### src/rtl/ss_rvc_store_buf_if.sv
// Core-side store port and shared data-memory bus handshake for ss_rvc_store_buf.
// The slave modport is the buffer; the master modport is the core/bus side driving it.
interface ss_rvc_store_buf_if #(
    parameter int DEPTH = 4,
    parameter int XLEN  = 32
);
    logic [XLEN-1:0]              AddressDmQ103H;
    logic [XLEN-1:0]              WrDataDmQ103H;
    logic                         WrEnDmQ103H;
    logic                         StoreStallQ103H;
    logic                         BusValidQnnnH;
    logic [XLEN-1:0]              BusAddrQnnnH;
    logic [XLEN-1:0]              BusDataQnnnH;
    logic                         BusReadyQnnnH;
    logic                         BufEmptyQnnnH;
    logic [$clog2(DEPTH+1)-1:0]   BufCountQnnnH;

    modport slave (
        input  AddressDmQ103H, WrDataDmQ103H, WrEnDmQ103H, BusReadyQnnnH,
        output StoreStallQ103H, BusValidQnnnH, BusAddrQnnnH, BusDataQnnnH,
               BufEmptyQnnnH, BufCountQnnnH
    );

    modport master (
        output AddressDmQ103H, WrDataDmQ103H, WrEnDmQ103H, BusReadyQnnnH,
        input  StoreStallQ103H, BusValidQnnnH, BusAddrQnnnH, BusDataQnnnH,
               BufEmptyQnnnH, BufCountQnnnH
    );
endinterface

### src/rtl/ss_rvc_store_buf.sv
// In-order store write buffer between the core store port and the shared data-memory bus.
// Optional SS_RVC_STORE_MERGE_EN: a store to the newest entry's address overwrites it in place.
module ss_rvc_store_buf #(
    parameter int DEPTH = 4,
    parameter int XLEN  = 32
) (
    input  logic                 QClk,
    input  logic                 RstQnnnH,
    ss_rvc_store_buf_if.slave    bus
);
    localparam int PW = $clog2(DEPTH);
    localparam int CW = $clog2(DEPTH + 1);

    logic [XLEN-1:0] r_addr [DEPTH];
    logic [XLEN-1:0] r_data [DEPTH];
    logic [PW-1:0]   r_wptr;
    logic [PW-1:0]   r_rptr;
    logic [CW-1:0]   r_count;

    logic w_full;
    logic w_empty;
    logic w_pop;
    logic w_push;
    logic w_merge;
    logic w_stall;

    assign w_full  = (r_count == CW'(DEPTH));
    assign w_empty = (r_count == '0);
    assign w_pop   = ~w_empty & bus.BusReadyQnnnH;

`ifdef SS_RVC_STORE_MERGE_EN
    logic [PW-1:0] w_newest;
    logic          w_addr_hit;

    assign w_newest   = r_wptr - PW'(1);
    assign w_addr_hit = bus.WrEnDmQ103H & ~w_empty &
                        (r_addr[w_newest] == bus.AddressDmQ103H);
    // The newest entry is the head only when count==1; a pop then would consume it.
    assign w_merge    = w_addr_hit & ~(w_pop & (r_count == CW'(1)));
    // When full the newest entry is never the head (DEPTH>=2), so the stall needs no bus-ready term.
    assign w_stall    = w_full & ~w_addr_hit;
`else
    assign w_merge    = 1'b0;
    assign w_stall    = w_full;
`endif

    assign w_push = bus.WrEnDmQ103H & ~w_stall & ~w_merge;

    always_ff @(posedge QClk) begin
        if (w_push) begin
            r_addr[r_wptr] <= bus.AddressDmQ103H;
            r_data[r_wptr] <= bus.WrDataDmQ103H;
        end
`ifdef SS_RVC_STORE_MERGE_EN
        if (w_merge) begin
            r_data[w_newest] <= bus.WrDataDmQ103H;
        end
`endif
    end

    always_ff @(posedge QClk or posedge RstQnnnH) begin
        if (RstQnnnH) begin
            r_wptr  <= '0;
            r_rptr  <= '0;
            r_count <= '0;
        end else begin
            if (w_push) r_wptr <= r_wptr + PW'(1);
            if (w_pop)  r_rptr <= r_rptr + PW'(1);
            case ({w_push, w_pop})
                2'b10:   r_count <= r_count + CW'(1);
                2'b01:   r_count <= r_count - CW'(1);
                default: r_count <= r_count;
            endcase
        end
    end

    // Storage is not reset, so the head is gated to zero while empty.
    assign bus.StoreStallQ103H = w_stall;
    assign bus.BusValidQnnnH   = ~w_empty;
    assign bus.BusAddrQnnnH    = w_empty ? '0 : r_addr[r_rptr];
    assign bus.BusDataQnnnH    = w_empty ? '0 : r_data[r_rptr];
    assign bus.BufEmptyQnnnH   = w_empty;
    assign bus.BufCountQnnnH   = r_count;
endmodule

### src/flat_wrapper.sv
// flat-port wrapper written by rule: the top's interface ports become plain ports
module ss_rvc_store_buf_flat 
#(
    parameter int DEPTH = 4,
    parameter int XLEN  = 32
)
  (QClk, RstQnnnH, bus_AddressDmQ103H, bus_WrDataDmQ103H, bus_WrEnDmQ103H, bus_BusReadyQnnnH, bus_StoreStallQ103H, bus_BusValidQnnnH, bus_BusAddrQnnnH, bus_BusDataQnnnH, bus_BufEmptyQnnnH, bus_BufCountQnnnH);
  ss_rvc_store_buf_if #(.DEPTH(DEPTH), .XLEN(XLEN)) bus_i ();
  input  logic QClk;
  input  logic RstQnnnH;
  input wire logic [$bits(bus_i.AddressDmQ103H)-1:0] bus_AddressDmQ103H;
  input wire logic [$bits(bus_i.WrDataDmQ103H)-1:0] bus_WrDataDmQ103H;
  input wire logic [$bits(bus_i.WrEnDmQ103H)-1:0] bus_WrEnDmQ103H;
  input wire logic [$bits(bus_i.BusReadyQnnnH)-1:0] bus_BusReadyQnnnH;
  output wire logic [$bits(bus_i.StoreStallQ103H)-1:0] bus_StoreStallQ103H;
  output wire logic [$bits(bus_i.BusValidQnnnH)-1:0] bus_BusValidQnnnH;
  output wire logic [$bits(bus_i.BusAddrQnnnH)-1:0] bus_BusAddrQnnnH;
  output wire logic [$bits(bus_i.BusDataQnnnH)-1:0] bus_BusDataQnnnH;
  output wire logic [$bits(bus_i.BufEmptyQnnnH)-1:0] bus_BufEmptyQnnnH;
  output wire logic [$bits(bus_i.BufCountQnnnH)-1:0] bus_BufCountQnnnH;
  assign bus_i.AddressDmQ103H = bus_AddressDmQ103H;
  assign bus_i.WrDataDmQ103H = bus_WrDataDmQ103H;
  assign bus_i.WrEnDmQ103H = bus_WrEnDmQ103H;
  assign bus_i.BusReadyQnnnH = bus_BusReadyQnnnH;
  assign bus_StoreStallQ103H = bus_i.StoreStallQ103H;
  assign bus_BusValidQnnnH = bus_i.BusValidQnnnH;
  assign bus_BusAddrQnnnH = bus_i.BusAddrQnnnH;
  assign bus_BusDataQnnnH = bus_i.BusDataQnnnH;
  assign bus_BufEmptyQnnnH = bus_i.BufEmptyQnnnH;
  assign bus_BufCountQnnnH = bus_i.BufCountQnnnH;
  ss_rvc_store_buf #(.DEPTH(DEPTH), .XLEN(XLEN)) u_core (.QClk(QClk), .RstQnnnH(RstQnnnH), .bus(bus_i));
endmodule
### config.mk
export PLATFORM = asap7
export DESIGN_NAME = ss_rvc_store_buf_flat
export DESIGN_NICKNAME = d
export VERILOG_FILES = /design/src/rtl/ss_rvc_store_buf_if.sv /design/src/rtl/ss_rvc_store_buf.sv /design/src/flat_wrapper.sv
export SDC_FILE = /design/constraint.sdc
export NUM_CORES = 1
export LEC_CHECK = 0
export BUFFER_PORTS_ARGS = -buffer_cell BUFx4_ASAP7_75t_R
export CAP_MARGIN = 10
export CORE_UTILIZATION = 60
export CORNER = TC
export DETAILED_ROUTE_END_ITERATION = 8
export GPL_TIMING_DRIVEN = 0
export PLACE_DENSITY = 0.78
export SYNTH_ARGS = -nofsm -noshare
export SYNTH_HDL_FRONTEND = slang
export SYNTH_SLANG_ARGS = --single-unit
### constraint.sdc
# times in ps, capacitances in fF
create_clock -name QClk -period 300 [get_ports QClk]
set_input_delay 45 -clock QClk [delete_from_list [all_inputs] [get_ports QClk]]
set_output_delay 45 -clock QClk [all_outputs]
set_load 1 [all_outputs]
* Word-level counts from Yosys, hierarchy flattened
Memory sizes are Yosys's and may differ from the RTL's.
Index checks and enable logic that the tools add are counted.
Widths: inputs -> output; s select.
** Word-level totals
- Register bits after elaboration :: 7
- Bits in latches :: 0
- RAM bits :: 256
- ROM bits :: 0
- Input port bits :: 68
- Output and inout bits :: 70
- Memories kept :: 2
** Memory list
- u_core.r_addr :: words 4, width 32, rd ports 1, clocked after memory_dff 0, wr ports 1, line ss_rvc_store_buf.sv:14 : logic [XLEN-1:0] r_addr [DEPTH];
- u_core.r_data :: words 4, width 32, rd ports 1, clocked after memory_dff 0, wr ports 1, line ss_rvc_store_buf.sv:15 : logic [XLEN-1:0] r_data [DEPTH];
** Operators by class
- $add $sub $neg :: 4
- Multipliers :: 0
- Divide/modulo/power cells :: 0
- Magnitude comparators :: 0
- Equality and inequality tests :: 3
- Shift operators :: 0
- Multiplexer cells :: 5
- Bitwise logic cells :: 4
- Reduce and logical (&&, ||, !) cells :: 2
** Operator list (number)
- $mux 32 :: 2
- $pmux 3 s2 :: 1
- $add 2x1->2 const B :: 2
- $add 3x1->3 const B :: 1
- $eq 3x3->1 const B :: 1
- $logic_not 3->1 :: 1
- $sub 3x1->3 const B :: 1
- $and 1x1->1 :: 2
- $eq 2x1->1 const B :: 1
- $eq 2x2->1 const B :: 1
- $mux 1 :: 2
- $not 1->1 :: 2
- $reduce_bool 2->1 :: 1

* Longest topological paths before layout
Gate-level depths: netlist (run 1).
- Word-level depth :: 5
- Mapped depth :: 7
- Gate-level depth less buffers :: 4

* Worst setup path before layout (run 1)
No wires, ideal clock.
- Kind :: reg2out
- Start :: reg u_core.r_rptr[0]
- End :: out bus_BusAddrQnnnH[10]
- Arrival time :: 211.3 ps
- Data required time :: 255.0 ps
- Setup slack :: 43.7 ps
- Stages on the path, launching flop included :: 7
- Path buffers :: 3
- Cell sequence :: DFFASRHQNx1 -> BUFx2 -> BUFx3 -> BUFx2 -> NAND2x1 -> OA211x2 -> OA21x2
** On the way
- Word-level cells in the longest chain between the ends :: 2
** RTL lines
- start: declaration :: line ss_rvc_store_buf.sv:17 : logic [PW-1:0] r_rptr;
- start signal: assignment :: line ss_rvc_store_buf.sv:68 : if (w_pop) r_rptr <= r_rptr + PW'(1);
- $mem_v2 4x32
- $mux 32 :: line ss_rvc_store_buf.sv:80 : assign bus.BusAddrQnnnH = w_empty ? '0 : r_addr[r_rptr];
- end: declaration :: line flat_wrapper.sv:17 : output wire logic [$bits(bus_i.BusAddrQnnnH)-1:0] bus_BusAddrQnnnH;
No other way between the ends.

* Final worst setup path (run 1)
- Start :: reg u_core.r_rptr[0]
- End :: out bus_BusDataQnnnH[21]
** On the way
- Word-level cells in the longest chain between the ends :: 2
** RTL lines
- $mem_v2 4x32
- $mux 32 :: line ss_rvc_store_buf.sv:81 : assign bus.BusDataQnnnH = w_empty ? '0 : r_data[r_rptr];
- end: declaration :: line flat_wrapper.sv:18 : output wire logic [$bits(bus_i.BusDataQnnnH)-1:0] bus_BusDataQnnnH;
No other way between the ends.

==> metrics list, run 1 <==
- Worst Hold End: u_core.r_data[0][30]
* Slew of the pin with the lowest slew margin: approximately 65 ps
- The most used flip-flop cell after synthesis is DFFHQNx1_ASAP7_75t_R.
- Register area: just under 80 um^2
- Entering global routing, the biggest net connects 12 pins.
- IR analysis of the VDD net gives a maximum drop of 0.00889 V.
- STA classifies the critical path endpoint as an output pin.
* Critical Path Slowest Stage Cell: DFFASRHQNx1_ASAP7_75t_R
- After synthesis, the share of flip-flops with an asynchronous set or reset is 0.0266.
* Area fraction in compound gates after synthesis: 0.253
* Slowest stage delay, CP: 61 ps
- The worst setup path is launched from a flip-flop.
- Xor and xnor area share after synthesis: 0.00340
- CTS max path bufs: 3
* Wire length of the first global-routing pass: 7090 um
- Part of the total power dissipated in combinational logic: 0.555
- Largest fanout on the critical path: 10
- Dividing total power by cell area gives a power density of a little over 30000 nW/um^2.
* Setup slack of the most critical reg-to-reg path: 2 ps
- MaxCap Viol Count: 0
* CTS tree: done
- The worst hold path begins at bus_WrDataDmQ103H[30].
* Shortest clock period the worst path allows after layout: 374 ps
* Arithmetic-cell share of the synthesized area counting full adders, half adders and majority gates: 0
- Classification of the worst setup path: reg -> out
- Data arrival at the endpoint of the critical path: 329 ps
* Total wire length: 4670 um
- Ranked by total cell area, the synthesized netlist is headed by DFFHQNx1_ASAP7_75t_R (40%), OA211x2_ASAP7_75t_R (8.0%), OA21x2_ASAP7_75t_R (7.1%).
* Leakage power: 207 nW
- Of the available clock period, the critical path in the final layout requires 1.25.
- Setup repair after global routing could not meet its margin everywhere.
* Area of the mapped netlist: 189 um^2
- Hold timing on the final database bottoms out at a slack of 2.04 ps.
* Simple logic cell fraction of the synthesized area: 0.202
- Of the post-synthesis cell area, the dominant cell type holds 0.396.
* Synthesis Warnings: 1
- Placement Rows: 65
- Setup total negative slack on the finished layout was measured at -4570 ps.
* DIE HEIGHT: 19.7 um
* DRT Pass-1 Iters: 4
- DIE AREA: 389 um^2
- Achievable frequency: 2.67 GHz
* Net switching share of the total power: 0.334
* Post-route worst setup slack: -73.9 ps
- Of the total power, the clock network draws 0.123.
* Port bufs: 137
- Clock tree synthesis selected as its root buffer the cell BUFx4_ASAP7_75t_R.
* Reported net switching power: around 2.4 mW
- The congestion estimate from routability-driven global placement came to 0.576.
- Main combinational cell family by area after synthesis: compound AO/OA/AOI/OAI gates
- Worst slew margin relative to its limit: 0.798
- Most used cell, CP: BUFx6f_ASAP7_75t_R
- Synthesis instantiated 30 different standard cells from the library.
- After the first detailed-routing iteration, the DRC count stood at 293.
- The final reports fail on negative setup slack.
* Vias in the first global route: 13.6k
* Largest area contributor in the synthesized netlist: DFFHQNx1_ASAP7_75t_R
* Area of the multi-input gates: between 80 and 90 um^2
- Across every metal layer, demand over resource in global routing totals 0.142.
* End of the worst register-to-register path: u_core.r_addr[1][15]
- Number of vias in the routed layout: 15.1k
* DRC violations left: 0
- Worst path cell trace: BUFx6f -> BUFx6f -> BUFx4f -> OA211x2 -> OA21x2 -> BUFx4
- Clock H-tree levels: 2
* Run status: finished with violations
* Clock buffers created by TritonCTS: 34
- Residual antenna-violating net count after detailed routing: 0
* Number of clock sinks seen by CTS: 263
* Number of stages on the worst hold path: 3
- Clk slew on worst S/H paths: around 15 ps
- After detailed routing, the number of vias per cell comes to 7.76.
* Internal power: 4.68 mW
- The clock arrives with roughly 7.7 ps of skew.
* R2r startpoint: u_core.bus.BufCountQnnnH[0]
- At the end of the flow, the number of nets in the layout was 1866.
- STA puts the critical path data required time at approximately 260 ps.
* Setup violators final: 65
- From left edge to right edge, the die measures between 15 and 20 um.
* Number of cells traversed by the worst register-to-register path: 8
* Sequential area share after synthesis: 0.410
- DPL Wire Length: between 3000 and 4000 um
* Mean instance size in the synthesized netlist: 0.127 um^2
- After technology mapping, the gate count stands at 1479.
- Final Max Slew Viols: 0
* Final number of hold-violating endpoints: 0
* Number of I/O pins: ~140
* Detailed-route wire length per cell: 2.40 um
- The initial utilization of the core area, before any placement, comes to 0.608.
* Signed area change from the synthesized netlist to the final layout: 21.9%
- The repair_antennas step left the layout with diodes totalling 0.
* Flop pwr share: 0.322
- Register bit total from synthesis: 263
- Global routing finished with a remaining overflow of 0.
- In this run the standard cell core region covers a little over 300 um^2.
* Type of the tightest min-delay check: in -> reg
* Share of layout cells above drive strength 1: 0.478
* Clock latency of the later-clocked register in the worst-skew pair: roughly 94 ps
- Number of fillers in the final layout: 1552
-- cells in the final DEF (no fill, tap or decap), types with 67 or more instances in the layout --
master | synthesis | final
AO21x2_ASAP7_75t_R | 110 | 110
BUFx2_ASAP7_75t_R | 78 | 168
AO21x1_ASAP7_75t_R | 84 | 84
INVx1_ASAP7_75t_R | 200 | 198
OA211x2_ASAP7_75t_R | 129 | 129
OA21x2_ASAP7_75t_R | 131 | 131
DFFHQNx1_ASAP7_75t_R | 256 | 256
BUFx4_ASAP7_75t_R | 12 | 150
NAND2x1_ASAP7_75t_R | 129 | 127
AND4x1_ASAP7_75t_R | 128 | 128
NOR2x1_ASAP7_75t_R | 67 | 67
-- kinds of logic after synthesis --
family,count (synthesis)
buffers and inverters,353
AO/OA/AOI/OAI,457
AND/OR/NAND/NOR,401
XOR/XNOR,4
other,1
flip-flops,263
-- power groups by stage --
stage / logic (mW) / registers [mW] / clock network (mW)
after floorplan: 2.74 / 2.28 / 0
after global placement: 3.54 / 2.29 / 0
after detailed placement: 3.57 / 2.30 / 0
after CTS: 3.85 / 2.27 / 0.863
after global routing: 4.05 / 2.29 / 0.899
final: 3.90 / 2.27 / 0.864
-- timing repair --
action,4_1_cts,5_1_grt
hold endpoints to repair,188,28
setup buffers,7,6
resized for setup,134,16
cloned,4,0
hold buffers,97,28
endpoints found under the setup margin,66,67
pin swaps,1,2
-- cell usage after synthesis, types with 5 or more instances --
cell / instances
AND3x1_ASAP7_75t_R: 7
AND4x1_ASAP7_75t_R: 128
AO21x1_ASAP7_75t_R: 84
AO21x2_ASAP7_75t_R: 110
BUFx12f_ASAP7_75t_R: 18
BUFx2_ASAP7_75t_R: 78
BUFx3_ASAP7_75t_R: 33
BUFx4_ASAP7_75t_R: 12
BUFx6f_ASAP7_75t_R: 5
DFFASRHQNx1_ASAP7_75t_R: 7
DFFHQNx1_ASAP7_75t_R: 256
INVx1_ASAP7_75t_R: 200
NAND2x1_ASAP7_75t_R: 129
NOR2x1_ASAP7_75t_R: 67
OA211x2_ASAP7_75t_R: 129
OA21x2_ASAP7_75t_R: 131
OR4x1_ASAP7_75t_R: 64
-- worst max path at each step --
stage | start | to | slack (ps) | depth (start not counted)
final | u_core.r_rptr[0] | bus_BusDataQnnnH[21] | -74 | 6
after global routing | u_core.r_rptr[0] | bus_BusDataQnnnH[2] | -83 | 6
after CTS | u_core.r_rptr[0] | bus_BusDataQnnnH[1] | -72 | 6
after detailed placement | u_core.bus.BufCountQnnnH[0] | bus_BusDataQnnnH[1] | -18 | 6
after global placement | u_core.bus.BufCountQnnnH[0] | bus_BusDataQnnnH[1] | -17 | 6
after floorplan | u_core.r_rptr[0] | bus_BusAddrQnnnH[10] | 44 | 6
-- area by class of cell --
cell class / count / area share
clock buffer: 55 / 0.0349
tie: 7 / 0.00133
buffer: 150 / 0.0841
tap: 130 / 0.0165
inverter: 203 / 0.0399
sequential: 263 / 0.336
multi-input combinational: 862 / 0.377
timing repair buffer: 277 / 0.110
-- layer usage --
metal	global-route usage	routed length, um	share of wire	vias to the layer above
M2	0.347	1740	0.37	8055
M7	0	0	0	-
M6	0	0	0	0
M1	-	-	-	5717
M4	0.0282	573	0.12	143
M5	0.0293	132	0.028	0
M3	0.286	2220	0.48	1203
-- worst max-delay path: cells and delay by family, from the launching register on --
kind                   cells  cell delay (ps)
AOI/OAI and AO/OA          2               60
DFF                        1               61
buffers and inverters      4              110
-- state kept, by name, indices dropped and copies added (netlist names) --
register / count
u_core.r_data: 128
u_core.r_wptr: 2
u_core.r_addr: 128
u_core.r_rptr: 2
u_core.bus.BufCountQnnnH: 3
-- stage by stage --
step	cell area (um^2)	total power, mW	instances	worst slack (ps)	util
CTS	227	6.98	1915	-72.0	0.733
finish	230	7.03	1947	-73.9	0.742
global route	230	7.24	1947	-83.0	0.742
detailed placement	207	5.87	1752	-17.8	0.667
floorplan	189	5.01	1485	43.7	-
global placement	207	5.84	1752	-16.8	0.667
(Power assumes the default switching activity.)
==> run 2: changes to the inputs <==
--- a/config.mk
+++ b/config.mk
@@ -11,6 +11,7 @@
 export CORNER = TC
 export DETAILED_ROUTE_END_ITERATION = 8
 export GPL_TIMING_DRIVEN = 0
+export MAX_ROUTING_LAYER = M5
 export PLACE_DENSITY = 0.78
 export SYNTH_ARGS = -nofsm -noshare
 export SYNTH_HDL_FRONTEND = slang
==> metrics list, run 2 (synthesized netlist as in run 1, its figures left out) <==
- Number of nets in the finished design: 1865 (was 1866)
- The capture point of the worst reg-to-reg path is u_core.r_addr[1][15] (unchanged).
- Number of I/O pins: 138 (unchanged)
- The kind of launch point of the worst setup path is a flip-flop (unchanged).
- Overall fraction of global-route tracks in use: 0.185 (was 0.142)
* Wire length of the first global-routing pass: 7100 um (was 7090 um)
* Critical Path Slowest Stage Cell: DFFASRHQNx1_ASAP7_75t_R (unchanged)
- The relative area change from synthesis to final layout is 21.8% (was 21.9%).
- Port bufs: 137 (unchanged)
* Most used cell, CP: BUFx12f_ASAP7_75t_R (was BUFx6f_ASAP7_75t_R)
- The type of the most critical hold path is in -> reg (unchanged).
* Final worst path period share: 1.25 (about the same)
* Clock H-tree levels: 2 (unchanged)
- Critical Path Source: u_core.r_rptr[0] (unchanged)
- The detailed-route wire length was 4670 um (about the same).
- Setup WS pre-CTS: -17.8 ps (about the same)
- The number of gates on the worst path with buffers counted is 7 (was 6).
- DRT Pass-1 Iters: 4 (unchanged)
* Run status: finished with violations (unchanged)
- The commonest non-fill, non-tap cell in the layout is DFFHQNx1_ASAP7_75t_R (unchanged).
* Largest fanout on the critical path: 10 (unchanged)
- The number of global-route vias before repair is 13.6k (about the same).
* Post-route worst setup slack: -73.7 ps (was -73.9 ps)
* Buf+Inv Stages, Crit Path: 4 (unchanged)
- Classification of the worst setup path: reg -> out (unchanged)
* Violations in the final reports: negative setup slack (unchanged)
* Shortest clock period the worst path allows after layout: 374 ps (about the same)
* R2r startpoint: u_core.bus.BufCountQnnnH[0] (unchanged)
- Worst-case clock skew: 7.47 ps (was 7.65 ps)
- The cell family with the largest share of critical-path delay is buffers and inverters (unchanged).
- The clock transition at the registers of the reported paths came to 15 ps (about the same).
- The master cell of the clock root buffer is BUFx4_ASAP7_75t_R (unchanged).
- The detailed placer's ending HPWL came to 3100 um (unchanged).
* Slew of the pin with the lowest slew margin: 64.2 ps (was 64.7 ps)
* DIE AREA: 389 um^2 (unchanged)
* Area of the placeable core: 310 um^2 (unchanged)
* MaxCap Viol Count: 0 (unchanged)
- Number of vias in the routed layout: 15.0k (was 15.1k)
- The count of final hold-check violations was 0 (unchanged).
- Data arrival at the endpoint of the critical path: 329 ps (about the same)
* Violation count after the first detailed-routing iteration: 292 (was 293)
- The diode insertion count for antenna repair came to 0 (unchanged).
- The number of buffers inserted during clock tree synthesis is 34 (unchanged).
- Placement Rows: 65 (unchanged)
- Non-filler instance count after layout: 1946 (was 1947)
- The detail-routed via count per cell came to 7.73 (was 7.76).
- Clock latency of the later-clocked register in the worst-skew pair: 94 ps (about the same)
- The maximum ir drop on the vdd rail came to 0.00924 V (was 0.00889 V).
- DRC violations left: 0 (unchanged)
- Commonest non-fill, non-tap cells in the layout: DFFHQNx1_ASAP7_75t_R (256), INVx1_ASAP7_75t_R (198), BUFx2_ASAP7_75t_R (168), BUFx4_ASAP7_75t_R (150), OA21x2_ASAP7_75t_R (131) (unchanged)
- Number of cells traversed by the worst register-to-register path: 8 (unchanged)
* Maximum number of pins on one net before global-route repair: 12 (unchanged)
- Worst slew margin relative to its limit: 0.799 (was 0.798)
* DIE HEIGHT: 19.7 um (unchanged)
* Total congestion overflow after global routing: 0 (unchanged)
- Setup violators final: 66 (was 65)
- The number of sinks on the clock net is 263 (unchanged).
* Slowest stage delay, CP: 59 ps (was 61 ps)
* Placed cell count: 1752 (unchanged)
* Final Max Slew Viols: 0 (unchanged)
* CP Capture Type: output pin (unchanged)
- Residual antenna-violating net count after detailed routing: 0 (unchanged)
- The routability congestion estimate came to 0.639 (was 0.576).
- Number of fillers in the final layout: 1557 (was 1552)
* CP Capture Point: bus_BusAddrQnnnH[14] (was bus_BusDataQnnnH[21])
- Share of layout cells above drive strength 1: 0.478 (about the same)
* Hold Slack: 1.65 ps (was 2.04 ps)
- CTS tree: done (unchanged)
* Initial Utilization: 0.608 (unchanged)
* Leakage power: 207 nW (about the same)
- Detailed-route wire length per cell: 2.40 um (about the same)
- The maximum clock frequency came to 2.68 GHz (was 2.67 GHz).
- Setup slack of the most critical reg-to-reg path: 1 ps (was 2 ps)
- CTS max path bufs: 3 (unchanged)
- The final core utilization is 0.741 (was 0.742).
- The power density relative to cell area was 30600 nW/um^2 (about the same).
- Worst path cell trace: BUFx6f -> BUFx12f -> BUFx12f -> NAND2x1 -> OA211x2 -> OA21x2 -> BUFx4 (was BUFx6f -> BUFx6f -> BUFx4f -> OA211x2 -> OA21x2 -> BUFx4).
- The data required time at the worst endpoint came to 255 ps (about the same).
- Width of the die: 19.7 um (unchanged)
- Unrepaired setup endpoints after global routing: true (unchanged).
## run 2: cell count changes in the layout (fill, tap and decap cells not counted)
cell and change:
BUFx4f_ASAP7_75t_R -1
## run 2: worst reg2reg max path: stages (launching register included)
cell	delay, ps
DFFASRHQNx1_ASAP7_75t_R	62
BUFx12_ASAP7_75t_R	32
BUFx12f_ASAP7_75t_R	20
BUFx3_ASAP7_75t_R	21
AO31x2_ASAP7_75t_R	26
OR3x1_ASAP7_75t_R	35
BUFx4f_ASAP7_75t_R	29
BUFx3_ASAP7_75t_R	35
AO21x2_ASAP7_75t_R	31
## run 2: cell type report
class	instances	area [um^2]	share of cell area
Inverter	203	9.17	0.0399
Sequential cell	263	77.3	0.337
Timing Repair Buffer	276	25.2	0.109
Multi-Input combinational cell	862	86.6	0.377
Buffer	150	19.3	0.0841
Tap cell	130	3.79	0.0165
Tie cell	7	0.306	0.00133
Clock buffer	55	8.02	0.0349
## run 2: layer usage
layer	wire (um)	GRT usage
M7	0	-
M6	0	-
M5	139	0.0289
M4	520	0.0271
M3	2220	0.287
M2	1780	0.349
## run 2: timing repair
| item | 4_1_cts | 5_1_grt |
|---|---|---|
| hold endpoints to repair | 190 | 27 |
| resized for setup | 134 | 15 |
| endpoints found under the setup margin | 66 | 67 |
| hold buffers | 98 | 27 |
| setup buffers | 7 | 5 |
| pin swaps | 1 | 1 |
| gates cloned | 4 | 0 |
## run 2: how the worst min path moves through the flow
stage | startpoint | depth (start not counted) | endpoint
CTS | bus_WrDataDmQ103H[8] | 3 | u_core.r_data[0][8]
floorplan | RstQnnnH | 1 | u_core.bus.BufCountQnnnH[0]
finish | bus_WrDataDmQ103H[30] | 3 | u_core.r_data[0][30]
global route | bus_WrDataDmQ103H[30] | 3 | u_core.r_data[0][30]
global placement | u_core.r_addr[1][26] | 2 | u_core.r_addr[1][26]
detailed placement | u_core.r_addr[1][26] | 2 | u_core.r_addr[1][26]
## run 2: through the flow
step                      setup TNS (ps)  instance area (um^2)  power, mW
after detailed placement            -639                   207       5.87
after global placement              -617                   207       5.84
after floorplan                        0                   189       5.01
final                              -4523                   230       7.03
after global routing               -5240                   230       7.23
after CTS                          -4546                   227       6.98
## run 2: power by group
group / total, mW / internal (mW) / switching [mW] / leakage (nW)
Combinational: 3.90 / 2.19 / 1.70 / 137
Clock: 0.865 / 0.493 / 0.372 / 10.5
Sequential: 2.27 / 2.00 / 0.273 / 59.8
Total: 7.03 / 4.68 / 2.35 / 207
==> run 3: changes to the inputs <==
==> constraint.sdc (replaced) <==
# times in ps, capacitances in fF
create_clock -name QClk -period 380 [get_ports QClk]
set_input_delay 57 -clock QClk [delete_from_list [all_inputs] [get_ports QClk]]
set_output_delay 57 -clock QClk [all_outputs]
set_load 1 [all_outputs]
==> metrics list, run 3 (synthesized netlist as in run 1, its figures left out) <==
- Area of the placeable core: 310 um^2 (unchanged)
- End of the worst register-to-register path: u_core.r_data[2][16] (was u_core.r_addr[1][15])
- Run status: finished with violations (unchanged)
* DIE HEIGHT: 19.7 um (unchanged)
- Post-route worst setup slack: -5.75 ps (was -73.7 ps)
- DRT Pass-1 Iters: 4 (unchanged)
* CP Capture Type: output pin (unchanged)
- Placement Rows: 65 (unchanged)
* Final Max Slew Viols: 0 (unchanged)
- Data arrival at the endpoint of the critical path: 329 ps (about the same)
* Number of I/O pins: 138 (unchanged)
- Wire length of the first global-routing pass: 7000 um (was 7100 um)
- The master cell of the clock root buffer is BUFx4_ASAP7_75t_R (unchanged).
- Worst Hold End: u_core.r_data[0][24] (was u_core.r_data[0][30])
- Clock H-tree levels: 2 (unchanged)
- DPL Wire Length: 3100 um (unchanged)
- Clock buffers created by TritonCTS: 34 (unchanged)
- Register area: 77.3 um^2 (unchanged)
* DIE AREA: 389 um^2 (unchanged)
- The final total power was 5.49 mW (was 7.03 mW).
- Setup violators final: 60 (was 66)
- CTS tree: done (unchanged)
- The insertion delay of the later-clocked pin in the worst-skew pair was 94 ps (about the same).
- Violations in the final reports: negative setup slack (unchanged).
* Signed area change from the synthesized netlist to the final layout: 18.8% (was 21.8%)
- Most common cell after layout, fill and taps aside: DFFHQNx1_ASAP7_75t_R (unchanged)
* Commonest non-fill, non-tap cells in the layout: DFFHQNx1_ASAP7_75t_R (256), INVx1_ASAP7_75t_R (199), BUFx4_ASAP7_75t_R (154), OA21x2_ASAP7_75t_R (131), OA211x2_ASAP7_75t_R (129) (was DFFHQNx1_ASAP7_75t_R (256), INVx1_ASAP7_75t_R (198), BUFx2_ASAP7_75t_R (168), BUFx4_ASAP7_75t_R (150), OA21x2_ASAP7_75t_R (131))
- The critical path start-end classification was reg -> out (unchanged).
- Maximum number of pins on one net before global-route repair: 12 (unchanged)
- Vias in the first global route: 13.4k (was 13.6k)
* Critical hold path startpoint: bus_WrDataDmQ103H[24] (was bus_WrDataDmQ103H[30])
- Final core utilization: 0.723 (was 0.741)
* Type of the tightest min-delay check: in -> reg (unchanged)
* Worst-case clock skew: 6.95 ps (was 7.47 ps)
- Number of stages on the worst hold path: 3 (unchanged)
- Final antenna diode count: 0 (unchanged)
- The switching power share of the total was 0.335 (was 0.334).
* Width of the die: 19.7 um (unchanged)
* CTS max path bufs: 3 (unchanged)
* Number of clock sinks seen by CTS: 263 (unchanged)
- Unrepaired setup endpoints after global routing: true (unchanged)
- MaxCap Viol Count: 0 (unchanged)
- Violation count after the first detailed-routing iteration: 325 (was 292)
- The final-layout fill cell count is 1616 (was 1557).
- Worst supply voltage drop on vdd: 0.00682 V (was 0.00924 V)
* Clock network fraction of total power: 0.125 (was 0.123)
- Vias/cell: 7.79 (was 7.73)
- The proportion of layout cells with a drive suffix above 1 was 0.457 (was 0.478).
* Launching element type of the critical path: flip-flop (unchanged)
* Overall fraction of global-route tracks in use: 0.183 (was 0.185)
- The origin of the critical flop-to-flop path is u_core.bus.BufCountQnnnH[0] (unchanged).
- The worst slack at placement was 50.2 ps (was -17.8 ps).
- The sequential fraction of design power was 0.326 (was 0.323).
- The worst-margin pin slew came to 65.2 ps (was 64.2 ps).
* Largest fanout on the critical path: 10 (unchanged)
- Achievable frequency: 2.59 GHz
- Residual antenna-violating net count after detailed routing: 0 (unchanged)
- In the finished design, the share of the clock period the worst path needs comes to 1.02.
- Part of the total power dissipated in combinational logic: 0.549 (was 0.554)
- Worst slew margin relative to its limit: 0.796 (was 0.799)
- Total congestion overflow after global routing: 0 (unchanged)
- The setup slack of the worst register-to-register path is 74 ps (was 1 ps).
- Aggregate negative setup slack: -177 ps (was -4523 ps)
- Total wire length: 4560 um (was 4670 um)
- The worst path in the final design needs a cycle of between 300 and 400 ps, including I/O delays and setup.
* Clk slew on worst S/H paths: 16 ps (was 15 ps)
* Data required time of the critical path: 323 ps (was 255 ps)
* Reported net switching power: 1.84 mW (was 2.35 mW)
* Hold Slack: 11.6 ps (was 1.65 ps)
- The count of final hold-check violations is 0 (unchanged).
- Internal power: 3.65 mW (was 4.68 mW)
* Leakage power: 201 nW (was 207 nW)
- The mean routed wirelength per cell is 2.43 um (was 2.40 um).
* Number of cells traversed by the worst register-to-register path: 8 (unchanged)
- The total area of multi-input combinational cells was 86.6 um^2 (about the same).
- P per Cell Area: 24500 nW/um^2 (was 30600 nW/um^2)
* Initial Utilization: 0.608 (unchanged)
* Routability congestion estimate: 0.639 (unchanged)
- The count of buffers from port buffering was 137 (unchanged).
* Number of nets in the finished design: 1799 (was 1865)
- DRC violations left: 0 (unchanged)
- Number of vias in the routed layout: 14.6k (was 15.0k)
run 3: cell types whose count changed in the layout (fill, tap and decap cells not counted), sizes merged:
cell,delta
BUF,-66
run 3: timing repair:
| action | CTS | global route |
|---|---|---|
| cloned | 2 | 0 |
| setup endpoints to repair | 65 | 64 |
| endpoints found under the hold margin | 71 | 0 |
| hold buffers | 66 | 0 |
| setup buffers | 5 | 0 |
| resized for setup | 117 | 3 |
run 3: layout make-up:
cell class                 instances  share of cell area
multi-input combinational        862               0.387
sequential                       263               0.345
timing repair buffer             210              0.0883
buffer                           150              0.0852
inverter                         203              0.0407
clock buffer                      55              0.0358
tap                              130              0.0169
tie                                7             0.00137
run 3: per-stage QoR:
step | instance area [um^2] | std cells
floorplan | 189 | 1485
global placement | 207 | 1752
detailed placement | 207 | 1752
CTS | 224 | 1880
global route | 224 | 1880
finish | 224 | 1880
run 3: worst max-delay path by stage:
stage,from,endpoint
3_5_place_dp,u_core.bus.BufCountQnnnH[0],bus_BusDataQnnnH[1]
5_1_grt,u_core.r_rptr[0],bus_BusDataQnnnH[2]
2_1_floorplan,u_core.r_rptr[0],bus_BusAddrQnnnH[10]
4_1_cts,u_core.r_rptr[0],bus_BusDataQnnnH[1]
3_3_place_gp,u_core.bus.BufCountQnnnH[0],bus_BusDataQnnnH[1]
6_report,u_core.r_rptr[0],bus_BusAddrQnnnH[14]
run 3: worst max-delay path: stages (launching register included):
cell and delay [ps]:
DFFASRHQNx1_ASAP7_75t_R 59, BUFx6f_ASAP7_75t_R 26, BUFx12f_ASAP7_75t_R 24, BUFx12f_ASAP7_75t_R 23, NAND2x1_ASAP7_75t_R 9, OA211x2_ASAP7_75t_R 35
OA21x2_ASAP7_75t_R 24, BUFx4_ASAP7_75t_R 25
run 3: power groups by stage:
stage               clock network, mW  logic (mW)  registers (mW)
finish                          0.683        3.01            1.79
global route                    0.710        3.13            1.81
CTS                             0.682        3.00            1.79
detailed placement                  0        2.82            1.82
global placement                    0        2.80            1.81
floorplan                           0        2.16            1.80
run 3: per-layer routing:
layer	share of wire	vias to the layer above	wire (um)	GRT usage
M2	0.39	7859	1780	0.346
M4	0.11	139	487	0.0265
M7	0	-	0	-
M5	0.032	0	145	0.0292
M6	0	0	0	-
M1	-	5584	-	-
M3	0.47	1059	2150	0.280
